[src/rtl/frontend_cu.sv]
// Control-unit end of the parallel channel: synchronises the outbound tags/bus,
// runs initial selection and ending-status reconnection, and registers the inbound drivers.
module frontend_cu #(
  parameter logic [7:0] DEVICE_ADDRESS = 8'h10
) (
  input  logic       clk,
  input  logic       reset_n,
  input  logic       enable,
  input  logic [7:0] c_bus_out_n,
  input  logic       c_operational_out_n,
  input  logic       c_select_out_n,
  input  logic       c_hold_out_n,
  input  logic       c_address_out_n,
  input  logic       c_command_out_n,
  input  logic       c_service_out_n,
  input  logic       c_suppress_out_n,
  output logic [7:0] c_bus_in,
  output logic       c_operational_in,
  output logic       c_request_in,
  output logic       c_select_in,
  output logic       c_address_in,
  output logic       c_status_in,
  output logic       c_service_in,
  output logic       driver_enable,
  output logic       cmd_valid,
  output logic [7:0] cmd_byte,
  input  logic       stat_valid,
  input  logic [7:0] stat_byte,
  input  logic       end_valid,
  input  logic [7:0] end_status,
  output logic       end_ready,
  output logic       end_done,
  output logic [2:0] dbg_state
);

  localparam logic [2:0] S_IDLE        = 3'd0;
  localparam logic [2:0] S_PROPAGATE   = 3'd1;
  localparam logic [2:0] S_ADDRESS     = 3'd2;
  localparam logic [2:0] S_COMMAND     = 3'd3;
  localparam logic [2:0] S_STATUS_WAIT = 3'd4;
  localparam logic [2:0] S_STATUS      = 3'd5;
  localparam logic [2:0] S_DISCONNECT  = 3'd6;

  // Synchroniser flops reset to all-ones so every tag reads inactive after reset.
  logic [14:0] meta_q, sync_q;
  logic [7:0]  bus_out;
  logic        operational_out, select_out, hold_out, address_out;
  logic        command_out, service_out, suppress_out;

  always_ff @(posedge clk or negedge reset_n) begin
    if (!reset_n) begin
      meta_q <= '1;
      sync_q <= '1;
    end else begin
      meta_q <= {c_bus_out_n, c_operational_out_n, c_select_out_n, c_hold_out_n,
                 c_address_out_n, c_command_out_n, c_service_out_n, c_suppress_out_n};
      sync_q <= meta_q;
    end
  end

  assign {bus_out, operational_out, select_out, hold_out, address_out,
          command_out, service_out, suppress_out} = ~sync_q;

  logic       sel, sel_prev_q, sel_rise;
  logic [2:0] state_q, state_d;
  logic       resel_q, resel_d;
  logic [7:0] status_q, status_d;
  logic [7:0] cmd_byte_q, cmd_byte_d;
  logic       pending_q, pending_d;
  logic [7:0] pend_byte_q, pend_byte_d;
  logic       cmd_valid_d, end_done_d;

  logic [7:0] bus_in_q, bus_in_d;
  logic       op_in_q, op_in_d, req_q, req_d, sel_in_q, sel_in_d;
  logic       addr_in_q, addr_in_d, status_in_q, status_in_d;
  logic       de_q, de_d, rdy_q, rdy_d, cmd_valid_q, end_done_q;

  assign sel      = select_out & hold_out;
  assign sel_rise = sel & ~sel_prev_q;

  always_comb begin
    state_d     = state_q;
    resel_d     = resel_q;
    status_d    = status_q;
    cmd_byte_d  = cmd_byte_q;
    pending_d   = pending_q;
    pend_byte_d = pend_byte_q;
    cmd_valid_d = 1'b0;
    end_done_d  = 1'b0;

    if (end_valid && rdy_q) begin
      pending_d   = 1'b1;
      pend_byte_d = end_status;
    end

    case (state_q)
      S_IDLE: begin
        if (sel_rise) begin
          if (address_out && (bus_out == DEVICE_ADDRESS)) begin
            resel_d = 1'b0;
            state_d = S_ADDRESS;
          end else if (!address_out && req_q) begin
            resel_d = 1'b1;
            state_d = S_ADDRESS;
          end else begin
            state_d = S_PROPAGATE;
          end
        end
      end
      S_PROPAGATE: if (!select_out) state_d = S_IDLE;
      S_ADDRESS: begin
        if (command_out) begin
          if (!resel_q) cmd_byte_d = bus_out;
          state_d = S_COMMAND;
        end
      end
      S_COMMAND: begin
        if (!command_out) begin
          if (resel_q) begin
            status_d = pend_byte_q;
            state_d  = S_STATUS;
          end else begin
            cmd_valid_d = 1'b1;
            state_d     = S_STATUS_WAIT;
          end
        end
      end
      S_STATUS_WAIT: begin
        if (stat_valid) begin
          status_d = stat_byte;
          state_d  = S_STATUS;
        end
      end
      S_STATUS: begin
        // Service wins over command when both arrive together.
        if (service_out) begin
          if (resel_q) begin
            end_done_d = 1'b1;
            pending_d  = 1'b0;
          end
          state_d = S_DISCONNECT;
        end else if (command_out) begin
          if (!resel_q) begin
            pending_d   = 1'b1;
            pend_byte_d = status_q;
          end
          state_d = S_DISCONNECT;
        end
      end
      S_DISCONNECT: if (!service_out && !command_out) state_d = S_IDLE;
      default: state_d = S_IDLE;
    endcase

    if (!enable || !operational_out) begin
      state_d     = S_IDLE;
      pending_d   = 1'b0;
      cmd_valid_d = 1'b0;
      end_done_d  = 1'b0;
    end
  end

  // Outputs are decoded from next state so they land in the same edge as the FSM.
  // end_ready is withheld during channel system reset so no core status is silently dropped.
  always_comb begin
    op_in_d     = (state_d != S_IDLE) && (state_d != S_PROPAGATE);
    addr_in_d   = (state_d == S_ADDRESS);
    status_in_d = (state_d == S_STATUS);
    bus_in_d    = 8'h00;
    if (state_d == S_ADDRESS)     bus_in_d = DEVICE_ADDRESS;
    else if (state_d == S_STATUS) bus_in_d = status_d;
    sel_in_d    = enable ? ((state_d == S_PROPAGATE) && select_out) : select_out;
    req_d       = enable && operational_out && pending_d && !suppress_out && (state_d == S_IDLE);
    rdy_d       = enable && operational_out && !pending_d;
    de_d        = enable && operational_out;
  end

  always_ff @(posedge clk or negedge reset_n) begin
    if (!reset_n) begin
      state_q     <= S_IDLE;
      resel_q     <= 1'b0;
      status_q    <= 8'h00;
      cmd_byte_q  <= 8'h00;
      pending_q   <= 1'b0;
      pend_byte_q <= 8'h00;
      sel_prev_q  <= 1'b0;
      bus_in_q    <= 8'h00;
      op_in_q     <= 1'b0;
      req_q       <= 1'b0;
      sel_in_q    <= 1'b0;
      addr_in_q   <= 1'b0;
      status_in_q <= 1'b0;
      de_q        <= 1'b0;
      rdy_q       <= 1'b0;
      cmd_valid_q <= 1'b0;
      end_done_q  <= 1'b0;
    end else begin
      state_q     <= state_d;
      resel_q     <= resel_d;
      status_q    <= status_d;
      cmd_byte_q  <= cmd_byte_d;
      pending_q   <= pending_d;
      pend_byte_q <= pend_byte_d;
      sel_prev_q  <= sel;
      bus_in_q    <= bus_in_d;
      op_in_q     <= op_in_d;
      req_q       <= req_d;
      sel_in_q    <= sel_in_d;
      addr_in_q   <= addr_in_d;
      status_in_q <= status_in_d;
      de_q        <= de_d;
      rdy_q       <= rdy_d;
      cmd_valid_q <= cmd_valid_d;
      end_done_q  <= end_done_d;
    end
  end

  assign c_bus_in         = bus_in_q;
  assign c_operational_in = op_in_q;
  assign c_request_in     = req_q;
  assign c_select_in      = sel_in_q;
  assign c_address_in     = addr_in_q;
  assign c_status_in      = status_in_q;
  assign c_service_in     = 1'b0;
  assign driver_enable    = de_q;
  assign cmd_valid        = cmd_valid_q;
  assign cmd_byte         = cmd_byte_q;
  assign end_ready        = rdy_q;
  assign end_done         = end_done_q;
  assign dbg_state        = state_q;

endmodule

[config.mk]
export PLATFORM = ihp-sg13g2
export DESIGN_NAME = frontend_cu
export DESIGN_NICKNAME = d
export VERILOG_FILES = /design/src/rtl/frontend_cu.sv
export SDC_FILE = /design/constraint.sdc
export NUM_CORES = 1
export LEC_CHECK = 0
export ABC_AREA = 1
export BUFFER_PORTS_ARGS = -buffer_cell sg13g2_buf_2
export CAP_MARGIN = 20
export CELL_PAD_IN_SITES_DETAIL_PLACEMENT = 1
export CELL_PAD_IN_SITES_GLOBAL_PLACEMENT = 1
export CORE_MARGIN = 25
export CORE_UTILIZATION = 47
export DETAILED_ROUTE_END_ITERATION = 10
export GPL_TIMING_DRIVEN = 1
export PLACE_DENSITY_LB_ADDON = 0.05
export SLEW_MARGIN = 20
export SYNTH_ARGS = -nofsm -noshare
export SYNTH_HDL_FRONTEND = slang
export SYNTH_SLANG_ARGS = --single-unit
[constraint.sdc]
create_clock -name clk -period 2.2 [get_ports clk]
set_clock_uncertainty 0.15 [all_clocks]
set_input_delay 0.22 -clock clk [delete_from_list [all_inputs] [get_ports clk]]
set_output_delay 0.22 -clock clk [all_outputs]
set_load 0.01 [all_outputs]
Word level (Yosys, flattened, before mapping)
Cells that the tools add are included.
- flip-flop bits (word level): 77
- logic and storage cells: 102
- equality and inequality tests: 11
- multiplexer cells: 42
- bitwise gates (word level): 5
- reductions and logical operators: 25
- operator list (cell ; number):
    8-bit 2-to-1 mux ; 10
    3-bit 2-to-1 mux ; 9
    3-bit one-hot mux with 7 select lines ; 1
    1-bit 2-to-1 mux ; 19
    8-bit one-hot mux with 2 select lines ; 1
    15-bit NOT ; 1
    3-bit equality test, second input constant ; 4
    1-bit logical AND ; 11
    3-bit by 2-bit equality test with 1-bit output, second input constant ; 3
    8-bit by 5-bit equality test with 1-bit output, second input constant ; 1
    1-bit zero test ; 7
    3-bit by 1-bit equality test with 1-bit output, second input constant ; 2
    3-bit zero test ; 2
    3-bit AND reduction ; 2
    2-bit 2-to-1 mux ; 2
    3-bit by 1-bit inequality test with 1-bit output, second input constant ; 1
    3-bit nonzero test ; 1
    1-bit AND ; 2
    1-bit NOT ; 2
    2-bit nonzero test ; 1
    1-bit logical OR ; 1

Depth between registers and ports, before layout
Gate-level depths: netlist of the first run.
- depth in word-level cells: 11
- depth in mapped cells: 10
- mapped depth without buffers: 10

Least setup slack after synthesis of the first run
Ideal clock, no wire load.
- path kind: reg2reg
- start: register state_q[2], in the netlist dbg_state[2]
- end: register req_q, in the netlist c_request_in
- setup time: 0.129 ns
- arrival time: 0.982 ns
- data required time: 1.921 ns
- setup slack: 0.938 ns
- cell stages (with the launch flop): 10
- path through: dfrbpq_1 > nand3_1 > inv_1 > nand4_1 > buf_4 > inv_4 > nor3_1 > nor3_2 > nand2b_1 > nor3_1
- cells in the longest elaborated chain, start to end: 6
- elaborated cells between the ends (all ways): 23
- those cells by class: 6 x eq/ne; 12 x mux; 5 x reduce/logical
- RTL lines (element ; line ; source):
    start: declaration ; 65 ; logic [2:0] state_q, state_d;
    start signal: assignment ; 197 ; state_q <= state_d;
    3-bit equality test ; 96 ; case (state_q)
    1-bit 2-to-1 mux ; 96 ;
    1-bit 2-to-1 mux ; 154 ; if (!enable || !operational_out) begin
    via pending_d ; 69 ; logic pending_q, pending_d;
    1-bit logical AND (3 in series) ; 172 ; req_d = enable && operational_out && pending_d && !suppress_out && (state_d == S_IDLE);
    via req_d ; 74 ; logic op_in_q, op_in_d, req_q, req_d, sel_in_q, sel_in_d;
    end signal: assignment ; 206 ; req_q <= req_d;
    end: declaration ; 74 ;
The timed path passes the listed nets, and every way through them passes these cells.
A chain may end at the register's enable or synchronous reset.

Final worst setup path of the first run
- start: register state_q[2], in the netlist dbg_state[2]
- end: register pend_byte_q[7]
- cells in the longest elaborated chain, start to end: 2
- RTL lines (element ; line ; source):
    3-bit equality test ; 96 ;
    8-bit 2-to-1 mux ; 96 ;
    end signal: assignment ; 202 ; pend_byte_q <= pend_byte_d;
    end: declaration ; 70 ; logic [7:0] pend_byte_q, pend_byte_d;
No other way between the ends.

==> metrics.yaml, run 1 <==
clock_tree:
  ctsLongestPathBuffers: 2
  ctsResizeCount: 0
  clk_latency_ns: 0.33
  cts.sinks: 77
  cts_buffers: 17
  htree_levels: 4
  root_buffer: "buf_4"
  clkTransAtPathRegs_ns: 0.03
  cts_tree: "built"
sta:
  fanout_violations: 1
  finalSetupTns_ns: 0
  drv_slew: 0
  fmax_mhz: 572
  tightest_slew_ns: 0.472
  hold_viol_final: 0
  finalCritPeriodShare: 0.794
  finalSetupViolations: 0
  whs_ns: 0.0214
  relSlewSlack: 0.812
  rsz0062_at_grt: "no"
  fin_crit_ns: 1.75
detailed_routing:
  viasPerCell: 5.52
  drt-initial-drc-count: 103
  drc_errors: 0
  ant_nets: 0
  post_drt_wl_per_cell_um: 26.9
  wl_um: 10300
  num_vias: 2118
  drtPass1Iterations: 4
yosys:
  synth_nets: 296
  syn_inst: 260
  yosysSeqAreaShare: 0.705
  yosys_warnings: 1
  synth.area.top_cells: "dfrbpq_1 (70%), nand3_1 (4.6%), inv_1 (3.9%)"
  netlist.area_leader.share: 0.705
  synth_seq_cells: 77
  yosys.area.top_type: "dfrbpq_1"
  synth_area_um2: 5350
  syn-mean-instance-area_um2: 20.6
  synth_cell_types: 26
setup_path:
  slowest_stage: "nand4_1"
  required_ns: 2.25
  cp-start-kind: "flip-flop"
  crit_path_frequent_cell: "nand3_1"
  cp_max_fo: 8
  rr_worst_depth: 7
  slowest_delay_ns: 0.39
  crit_arrival_ns: 1.80
  worst-setup-path-type: "reg -> reg"
  crit_path_end_kind: "flip-flop"
  path_cells: "nand3_1 > inv_1 > nand4_1 > buf_1 > buf_1 > nand3_1 > nand3_1"
cells_and_area:
  antenna_cells: 0
  multiInputGateArea_um2: 1280
  layout-drive-gt1-share: 0.245
  fill_cells: 667
  nets: 419
  final_common_cell: "dfrbpq_1"
  regArea_um2: 3770
  area_growth_pct: 28.2
  final_cell_mix: "dfrbpq_1 (77), buf_2 (65), inv_1 (41)"
floorplanning:
  taps: 0
  die_y_um: 157
  die_w_um: 157
  initial_core_util: 0.494
  fp.coreArea_um2: 10800
  ios: 65
  fp-row-count: 27
  dieArea_um2: 24600
status:
  violations: "max-fanout violations"
  status: "finished with violations"
placed_design:
  gp_congestion: 0.506
  io_buffers: 63
  hpwl_um: 7690
worst_hold_path:
  worstHoldPathCells: 4
  hold_class: "in -> reg"
power:
  ir_drop_mv: 5.19
  powerDensity_nw_per_um2: 442
  p_leak_nw: 257
  finalPower_mw: 3.03
grt:
  antenna_found_initial: 0
  grt_max_degree: 17
  grt_pass1_wl_um: 16600
  grt-ovfl-total: 0
  gr-usage-all-layers: 0.0629
  grt_pass1_vias: 2410
job:
  max_cap_violations: 0
## timing repair
action,in CTS,in global routing
setup endpoints to repair,0,0
hold buffers,26,0
hold endpoints to repair,29,0
setup buffers,0,0
## layer usage
layer / wire (um) / global-route usage / vias up
Metal1: - / - / 1160
Metal2: 5450 / 0.153 / 934
Metal3: 4640 / 0.103 / 24
Metal4: 222 / 0.00113 / 0
Metal5: 0 / 0 / -
## per-stage QoR
step                utilization  std cells  instance area, um^2  setup slack [ns]
global placement          0.557        338                 6030             0.606
detailed placement        0.557        338                 6030             0.510
finish                    0.634        384                 6860             0.453
floorplan                     -        260                 5350             0.938
CTS                       0.634        384                 6860             0.465
global route              0.634        384                 6860             0.308
## logic make-up (layout without fill, tap and decap cells)
group                  count (synthesis)  after routing  synth area share
buffers and inverters                 48            172            0.0549
DFF                                   77             77             0.705
muxes                                  7              7            0.0237
other                                  1              1           0.00136
AOI/OAI and AO/OA                     21             21            0.0399
and+or+nand+nor                      106            106             0.175
## cell usage after synthesis
master and instances:
a21oi_1 4, a21oi_2 1, a22oi_1 10, and2_1 2, buf_1 4, buf_4 1, dfrbpq_1 77, inv_1 38
inv_2 3, inv_4 2, mux2_1 7, nand2_1 24, nand2_2 1, nand2b_1 3, nand2b_2 1, nand3_1 27
nand3b_1 1, nand4_1 4, nor2_1 10, nor2_2 2, nor2b_1 15, nor3_1 13, nor3_2 2, nor4_1 1
o21ai_1 6, tielo 1
## sequential cells by signal, indices dropped and copies added (netlist names), 3 cells and up
signal	count
cmd_byte	8
meta_q	15
sync_q	15
c_bus_in	8
dbg_state	3
status_q	8
pend_byte_q	8
## worst max-delay path: cells and delay by family (launching register included)
family,cells,cell delay (ns)
flops,1,0.29
simple gates,4,0.78
buf+inv,3,0.40
## layout make-up
cell class                      instances  share of cell area
Multi-Input combinational cell        134               0.186
Tie cell                                1             0.00106
Clock buffer                           17              0.0571
Clock inverter                          3             0.00238
Timing Repair Buffer                  109               0.167
Inverter                               43              0.0365
Sequential cell                        77               0.550
## power by group
group / total (mW) / internal (mW) / switching, mW
clock network: 0.900 / 0.551 / 0.349
registers: 1.98 / 1.96 / 0.0238
logic: 0.148 / 0.0783 / 0.0696
total: 3.03 / 2.59 / 0.442
## worst paths after layout
check	startpoint	to	slack, ns
max in group asynchronous	reset_n	c_bus_in[2]	0.92
max reg2reg	dbg_state[2]	pend_byte_q[7]	0.45
min in group asynchronous	reset_n	meta_q[0]	0.34
min reg2reg	meta_q[5]	sync_q[5]	0.04
min	stat_byte[1]	status_q[1]	0.02
max	dbg_state[2]	pend_byte_q[7]	0.45
Note: power is estimated with default switching activity, not from simulation.
==> inputs of run 2 (changes only) <==
Settings changed: CORE_UTILIZATION 47 to 40.
Clock period 2.2 ns to 1.6 ns, I/O delays scaled along.
==> metrics.yaml, run 2 (synthesized netlist as in run 1, its figures left out) <==
sta:
  fmax_mhz: 671  # +17%
  rsz0062_at_grt: "yes"
  hold_viol_final: 0  # unchanged
  tightest_slew_ns: 0.322  # -0.150 ns
  finalSetupViolations: 0  # unchanged
  drv_slew: 0  # unchanged
  whs_ns: 0.0434  # +0.0219 ns
  finalSetupTns_ns: 0  # unchanged
  fanout_violations: 1  # unchanged
  relSlewSlack: 0.871  # +0.0598
  finalCritPeriodShare: 0.932  # +0.137
  fin_crit_ns: 1.49  # -0.257 ns
detailed_routing:
  drt-metal2-wl_um: 5930  # +8.8%
  wl_um: 10700  # +3.6%
  wl_metal4_um: 156  # -30%
  drc_errors: 0  # unchanged
  ant_nets: 0  # unchanged
  wl_metal3_um: 4600  # -0.82%
  viasPerCell: 5.50  # -0.24%
  post_drt_wl_per_cell_um: 26.6  # -1.0%
  top_layer_used: "Metal4"
  num_vias: 2212  # +4.4%
  drt-initial-drc-count: 65  # -37%
  drtPass1Iterations: 4  # unchanged
setup_path:
  worst-setup-path-type: "reg -> reg"
  critPathTopFamily: "simple AND/OR/NAND/NOR gates"
  cp_max_fo: 8  # unchanged
  rr_worst_depth: 10  # +3
  cp-start-kind: "flip-flop"
  r2r-start: "dbg_state[0]"
  r2r_end: "c_bus_in[6]"
  slowest_delay_ns: 0.28  # -0.11 ns
  path_cells: "nor2_2 > inv_2 > nor2_2 > inv_2 > o21ai_1 > nor3_1 > a21oi_2 > nand2_2 > buf_4 > nor3_1"
  slowest_stage: "dfrbpq_1"
  crit_path_end_kind: "flip-flop"
  crit_arrival_ns: 1.55  # -0.25 ns
  rrSetupSlack_ns: 0.11  # -0.34 ns
  required_ns: 1.66  # -0.59 ns
  path_buf_inv: 3  # unchanged
power:
  p_leak_nw: 388  # +51%
  powerDensity_nw_per_um2: 591  # +34%
  ir_drop_mv: 9.38  # +81%
status:
  violations: "max-fanout violations"
  status: "finished with violations"
clock_tree:
  clk_latency_ns: 0.33  # about the same
  root_buffer: "buf_4"
  ctsLongestPathBuffers: 2  # unchanged
  cts_tree: "built"
  htree_levels: 4  # unchanged
  cts.sinks: 77  # unchanged
  ctsResizeCount: 0  # unchanged
  clkTransAtPathRegs_ns: 0.03  # about the same
  cts_buffers: 17  # unchanged
cells_and_area:
  final_cell_mix: "dfrbpq_1 (77), buf_2 (64), inv_1 (41)"
  top_regs: "meta_q (15), sync_q (15)"
  layout-drive-gt1-share: 0.236  # -0.00847
  final_common_cell: "dfrbpq_1"
  final_util: 0.541  # -0.0927
  nets: 437  # +4.3%
  area_growth_pct: 32.1
  antenna_cells: 0  # unchanged
floorplanning:
  die_y_um: 166  # +5.7%
  fp.coreArea_um2: 13100  # +21%
  fp-row-count: 30  # +11%
  taps: 0  # unchanged
  dieArea_um2: 27400  # +12%
  initial_core_util: 0.410  # -0.0847
  ios: 65  # unchanged
  die_w_um: 166  # +5.7%
grt:
  grt_pass1_wl_um: 16800  # +1.5%
  grt-ovfl-total: 0  # unchanged
  antenna_found_initial: 0  # unchanged
  grt_max_degree: 17  # unchanged
  grt_pass1_vias: 2479  # +2.9%
  gr-usage-all-layers: 0.0549  # -0.00805
worst_hold_path:
  hold_class: "reg -> reg"
  worstHoldPathCells: 0  # -4
  min_from: "meta_q[11]"
  whs_endpoint: "sync_q[11]"
job:
  max_cap_violations: 0  # unchanged
placed_design:
  io_buffers: 63  # unchanged
  hpwl_um: 8000  # +4.0%
  gp_congestion: 0.484  # -4.4%
-- run 2: changes by cell type in the layout (fill, tap and decap cells not counted) --
cell,delta
buf_1,+10
dlygate4sd3_1,+7
buf_4,+2
buf_2,-1
-- run 2: worst register-to-register path: cells and delay by family, from the launching register on --
kind / cells / stage delay [ns]
AND/OR/NAND/NOR: 5 / 0.50
flip-flops: 1 / 0.28
AO/OA/AOI/OAI: 2 / 0.23
buffers and inverters: 3 / 0.21
-- run 2: report_power, final --
part | internal (mW) | switching (mW) | total (mW)
combinational | 0.120 | 0.0969 | 0.217
clock | 0.758 | 0.472 | 1.23
sequential | 2.69 | 0.0333 | 2.73
-- run 2: through the flow --
| step | cells | instance area (um^2) | setup WS [ns] | total power, mW |
|---|---|---|---|---|
| global route | 402 | 7070 | -0.0338 | 4.32 |
| floorplan | 260 | 5350 | 0.338 | 2.81 |
| detailed placement | 345 | 6090 | 0.153 | 2.92 |
| CTS | 398 | 7040 | 0.118 | 4.21 |
| finish | 402 | 7070 | 0.110 | 4.18 |
| global placement | 345 | 6090 | 0.192 | 2.92 |
-- run 2: layer usage --
metal,vias up,track usage
Metal1,1191,-
Metal2,986,0.141
Metal3,35,0.0842
Metal4,0,0.000321
Metal5,-,0
-- run 2: repair_timing --
item	CTS	global route
hold buffers	33	0
setup buffers	0	4
hold endpoints to repair	42	0
endpoints found under the setup margin	0	2
-- run 2: layout make-up --
class	instances	area (um^2)
timing repair buffer	127	1350
fill	837	5990
inverter	43	250
clock inverter	3	16.3
sequential	77	3770
multi-input combinational	134	1280
clock buffer	17	392
tie	1	7.26
-- run 2: how the worst max path moves through the flow --
stage                            start              to  cells after the start
final                     dbg_state[0]     c_bus_in[6]                     10
after global routing      dbg_state[0]     c_bus_in[6]                      7
after CTS                 dbg_state[0]     c_bus_in[6]                      5
after global placement    dbg_state[2]  pend_byte_q[5]                      7
after floorplan           dbg_state[2]    c_request_in                      9
after detailed placement  dbg_state[2]  pend_byte_q[6]                      7
==> inputs of run 3 (changes only) <==
Clock period 1.6 ns to 1.23 ns, I/O delays scaled along.
==> metrics.yaml, run 3 (synthesized netlist as in run 1, its figures left out) <==
grt:
  grt_pass1_vias: 2725  # +9.9%
  grt-ovfl-total: 0  # unchanged
  grt_max_degree: 17  # unchanged
  antenna_found_initial: 0  # unchanged
  grt_pass1_wl_um: 18300  # +9.1%
  gr-usage-all-layers: 0.0596  # +0.00474
detailed_routing:
  drc_errors: 0  # unchanged
  ant_nets: 0  # unchanged
  drtPass1Iterations: 4  # unchanged
  wl_metal4_um: 108  # -31%
  drt-metal2-wl_um: 6850  # +16%
  wl_metal3_um: 4800  # +4.4%
  viasPerCell: 5.17  # -6.0%
  drt-initial-drc-count: 112  # +72%
  post_drt_wl_per_cell_um: 25.6  # -3.8%
  num_vias: 2379  # +7.5%
  wl_um: 11800  # +10%
cells_and_area:
  fin_cells: 460  # +14%
  top_regs: "meta_q (15), sync_q (15)"
  layout-drive-gt1-share: 0.333  # +0.0963
  final_common_cell: "buf_2"
  nets: 485  # +11%
  area_growth_pct: 46.3
  antenna_cells: 0  # unchanged
  final_cell_mix: "buf_2 (75), dfrbpq_1 (73), buf_1 (65)"
sta:
  rsz0062_at_grt: "yes"
  tightest_slew_ns: 0.236  # -0.0864 ns
  relSlewSlack: 0.906  # +0.0344
  whs_ns: -0.00610  # -0.0495 ns
  setup_ws_ns: -0.139  # -0.249 ns
  fin_crit_ns: 1.37  # -0.121 ns
  finalSetupTns_ns: -1.47  # -1.47 ns
  finalSetupViolations: 22  # +22
  fmax_mhz: 730  # +8.8%
  fanout_violations: 1  # unchanged
  hold_viol_final: 1  # +1
  drv_slew: 0  # unchanged
  finalCritPeriodShare: 1.11  # +0.182
clock_tree:
  root_buffer: "buf_4"
  htree_levels: 4  # unchanged
  ctsLongestPathBuffers: 2  # unchanged
  clk_latency_ns: 0.33  # about the same
  cts_tree: "built"
  cts_buffers: 17  # unchanged
  cts.sinks: 77  # unchanged
  clkTransAtPathRegs_ns: 0.03  # about the same
job:
  max_cap_violations: 0  # unchanged
setup_path:
  crit_arrival_ns: 1.41  # -0.14 ns
  crit_path_end: "c_select_in"
  slowest_stage: "dfrbpq_2"
  required_ns: 1.27  # -0.39 ns
  crit_path_end_kind: "flip-flop"
  cp_max_fo: 5  # -3
  slowest_delay_ns: 0.20  # -0.08 ns
  cp.depth: 9  # -1
  rr_worst_depth: 9  # -1
  worst-setup-path-type: "reg -> reg"
  rrSetupSlack_ns: -0.14  # -0.25 ns
  r2r-start: "dbg_state[1]"
  path_buf_inv: 3  # unchanged
  cp-start-kind: "flip-flop"
  path_cells: "inv_2 > nand3_1 > buf_2 > o21ai_1 > nor3_2 > a21oi_2 > nand2_2 > buf_2 > o21ai_1"
  critPathLaunch: "dbg_state[1]"
  r2r_end: "c_select_in"
  critPathTopFamily: "compound AO/OA/AOI/OAI gates"
floorplanning:
  fp-row-count: 30  # unchanged
  dieArea_um2: 27400  # unchanged
  die_w_um: 166  # unchanged
  fp.coreArea_um2: 13100  # unchanged
  initial_core_util: 0.410  # unchanged
  ios: 65  # unchanged
  taps: 0  # unchanged
  die_y_um: 166  # unchanged
power:
  finalPower_mw: 5.62  # +35%
  ir_drop_mv: 10.4  # +11%
  p_leak_nw: 343  # -11%
  powerDensity_nw_per_um2: 718  # +22%
placed_design:
  gp_congestion: 0.472  # -2.5%
  io_buffers: 63  # unchanged
  hpwl_um: 8240  # +3.0%
  dp_cells: 375  # +8.7%
worst_hold_path:
  hold_class: "in -> reg"
status:
  violations: "negative hold slack, max-fanout violations, negative setup slack"
  status: "finished with violations"
run 3: cell types whose count changed in the layout (fill, tap and decap cells not counted), sizes merged:
cell	change
buf	+58
run 3: repair_timing:
item	in CTS	in global routing
pin swaps	13	10
gates resized for setup	22	29
endpoints found under the hold margin	52	0
setup buffers	15	9
hold buffers	33	0
setup endpoints to repair	29	38
run 3: worst register-to-register path: stages (launching register included):
cell      delay, ns
dfrbpq_2       0.20
inv_2          0.04
nand3_1        0.11
buf_2          0.11
o21ai_1        0.13
nor3_2         0.07
a21oi_2        0.10
nand2_2        0.09
buf_2          0.11
o21ai_1        0.11
run 3: report_power, final:
part | total (mW) | switching, mW | internal [mW]
sequential | 3.55 | 0.0422 | 3.51
clock | 1.75 | 0.671 | 1.08
combinational | 0.322 | 0.139 | 0.183
total | 5.62 | 0.852 | 4.77
run 3: worst min-delay path by stage:
stage	from	end	cells past startpoint
finish	end_valid	pending_q	5
CTS	end_valid	pending_q	5
global placement	meta_q[9]	sync_q[9]	0
detailed placement	meta_q[10]	sync_q[10]	0
floorplan	c_suppress_out_n	meta_q[0]	1
global route	end_valid	pending_q	5
run 3: routing by layer:
metal   GRT usage  share of wire  vias up
Metal5          0              0        -
Metal4   0.000641         0.0092        0
Metal3     0.0906           0.41       13
Metal2      0.154           0.58     1062
Metal1          -              -     1304
run 3: cell type report:
cell class              instances  area (um^2)
fillers                       814         5230
flip-flops and latches         77         3780
repair buffers                175         1870
multi-input cells             134         1440
clock buffers                  27          464
inverters                      43          250
clock inverters                 3         16.3
tie cells                       1         7.26
run 3: stage by stage:
step | cell area [um^2] | worst slack (ns) | util
finish | 7830 | -0.139 | 0.599
global route | 7830 | -0.229 | 0.599
CTS | 7600 | -0.0654 | 0.582
detailed placement | 6370 | -0.116 | 0.488
global placement | 6370 | -0.102 | 0.488
floorplan | 5360 | 0.0135 | -
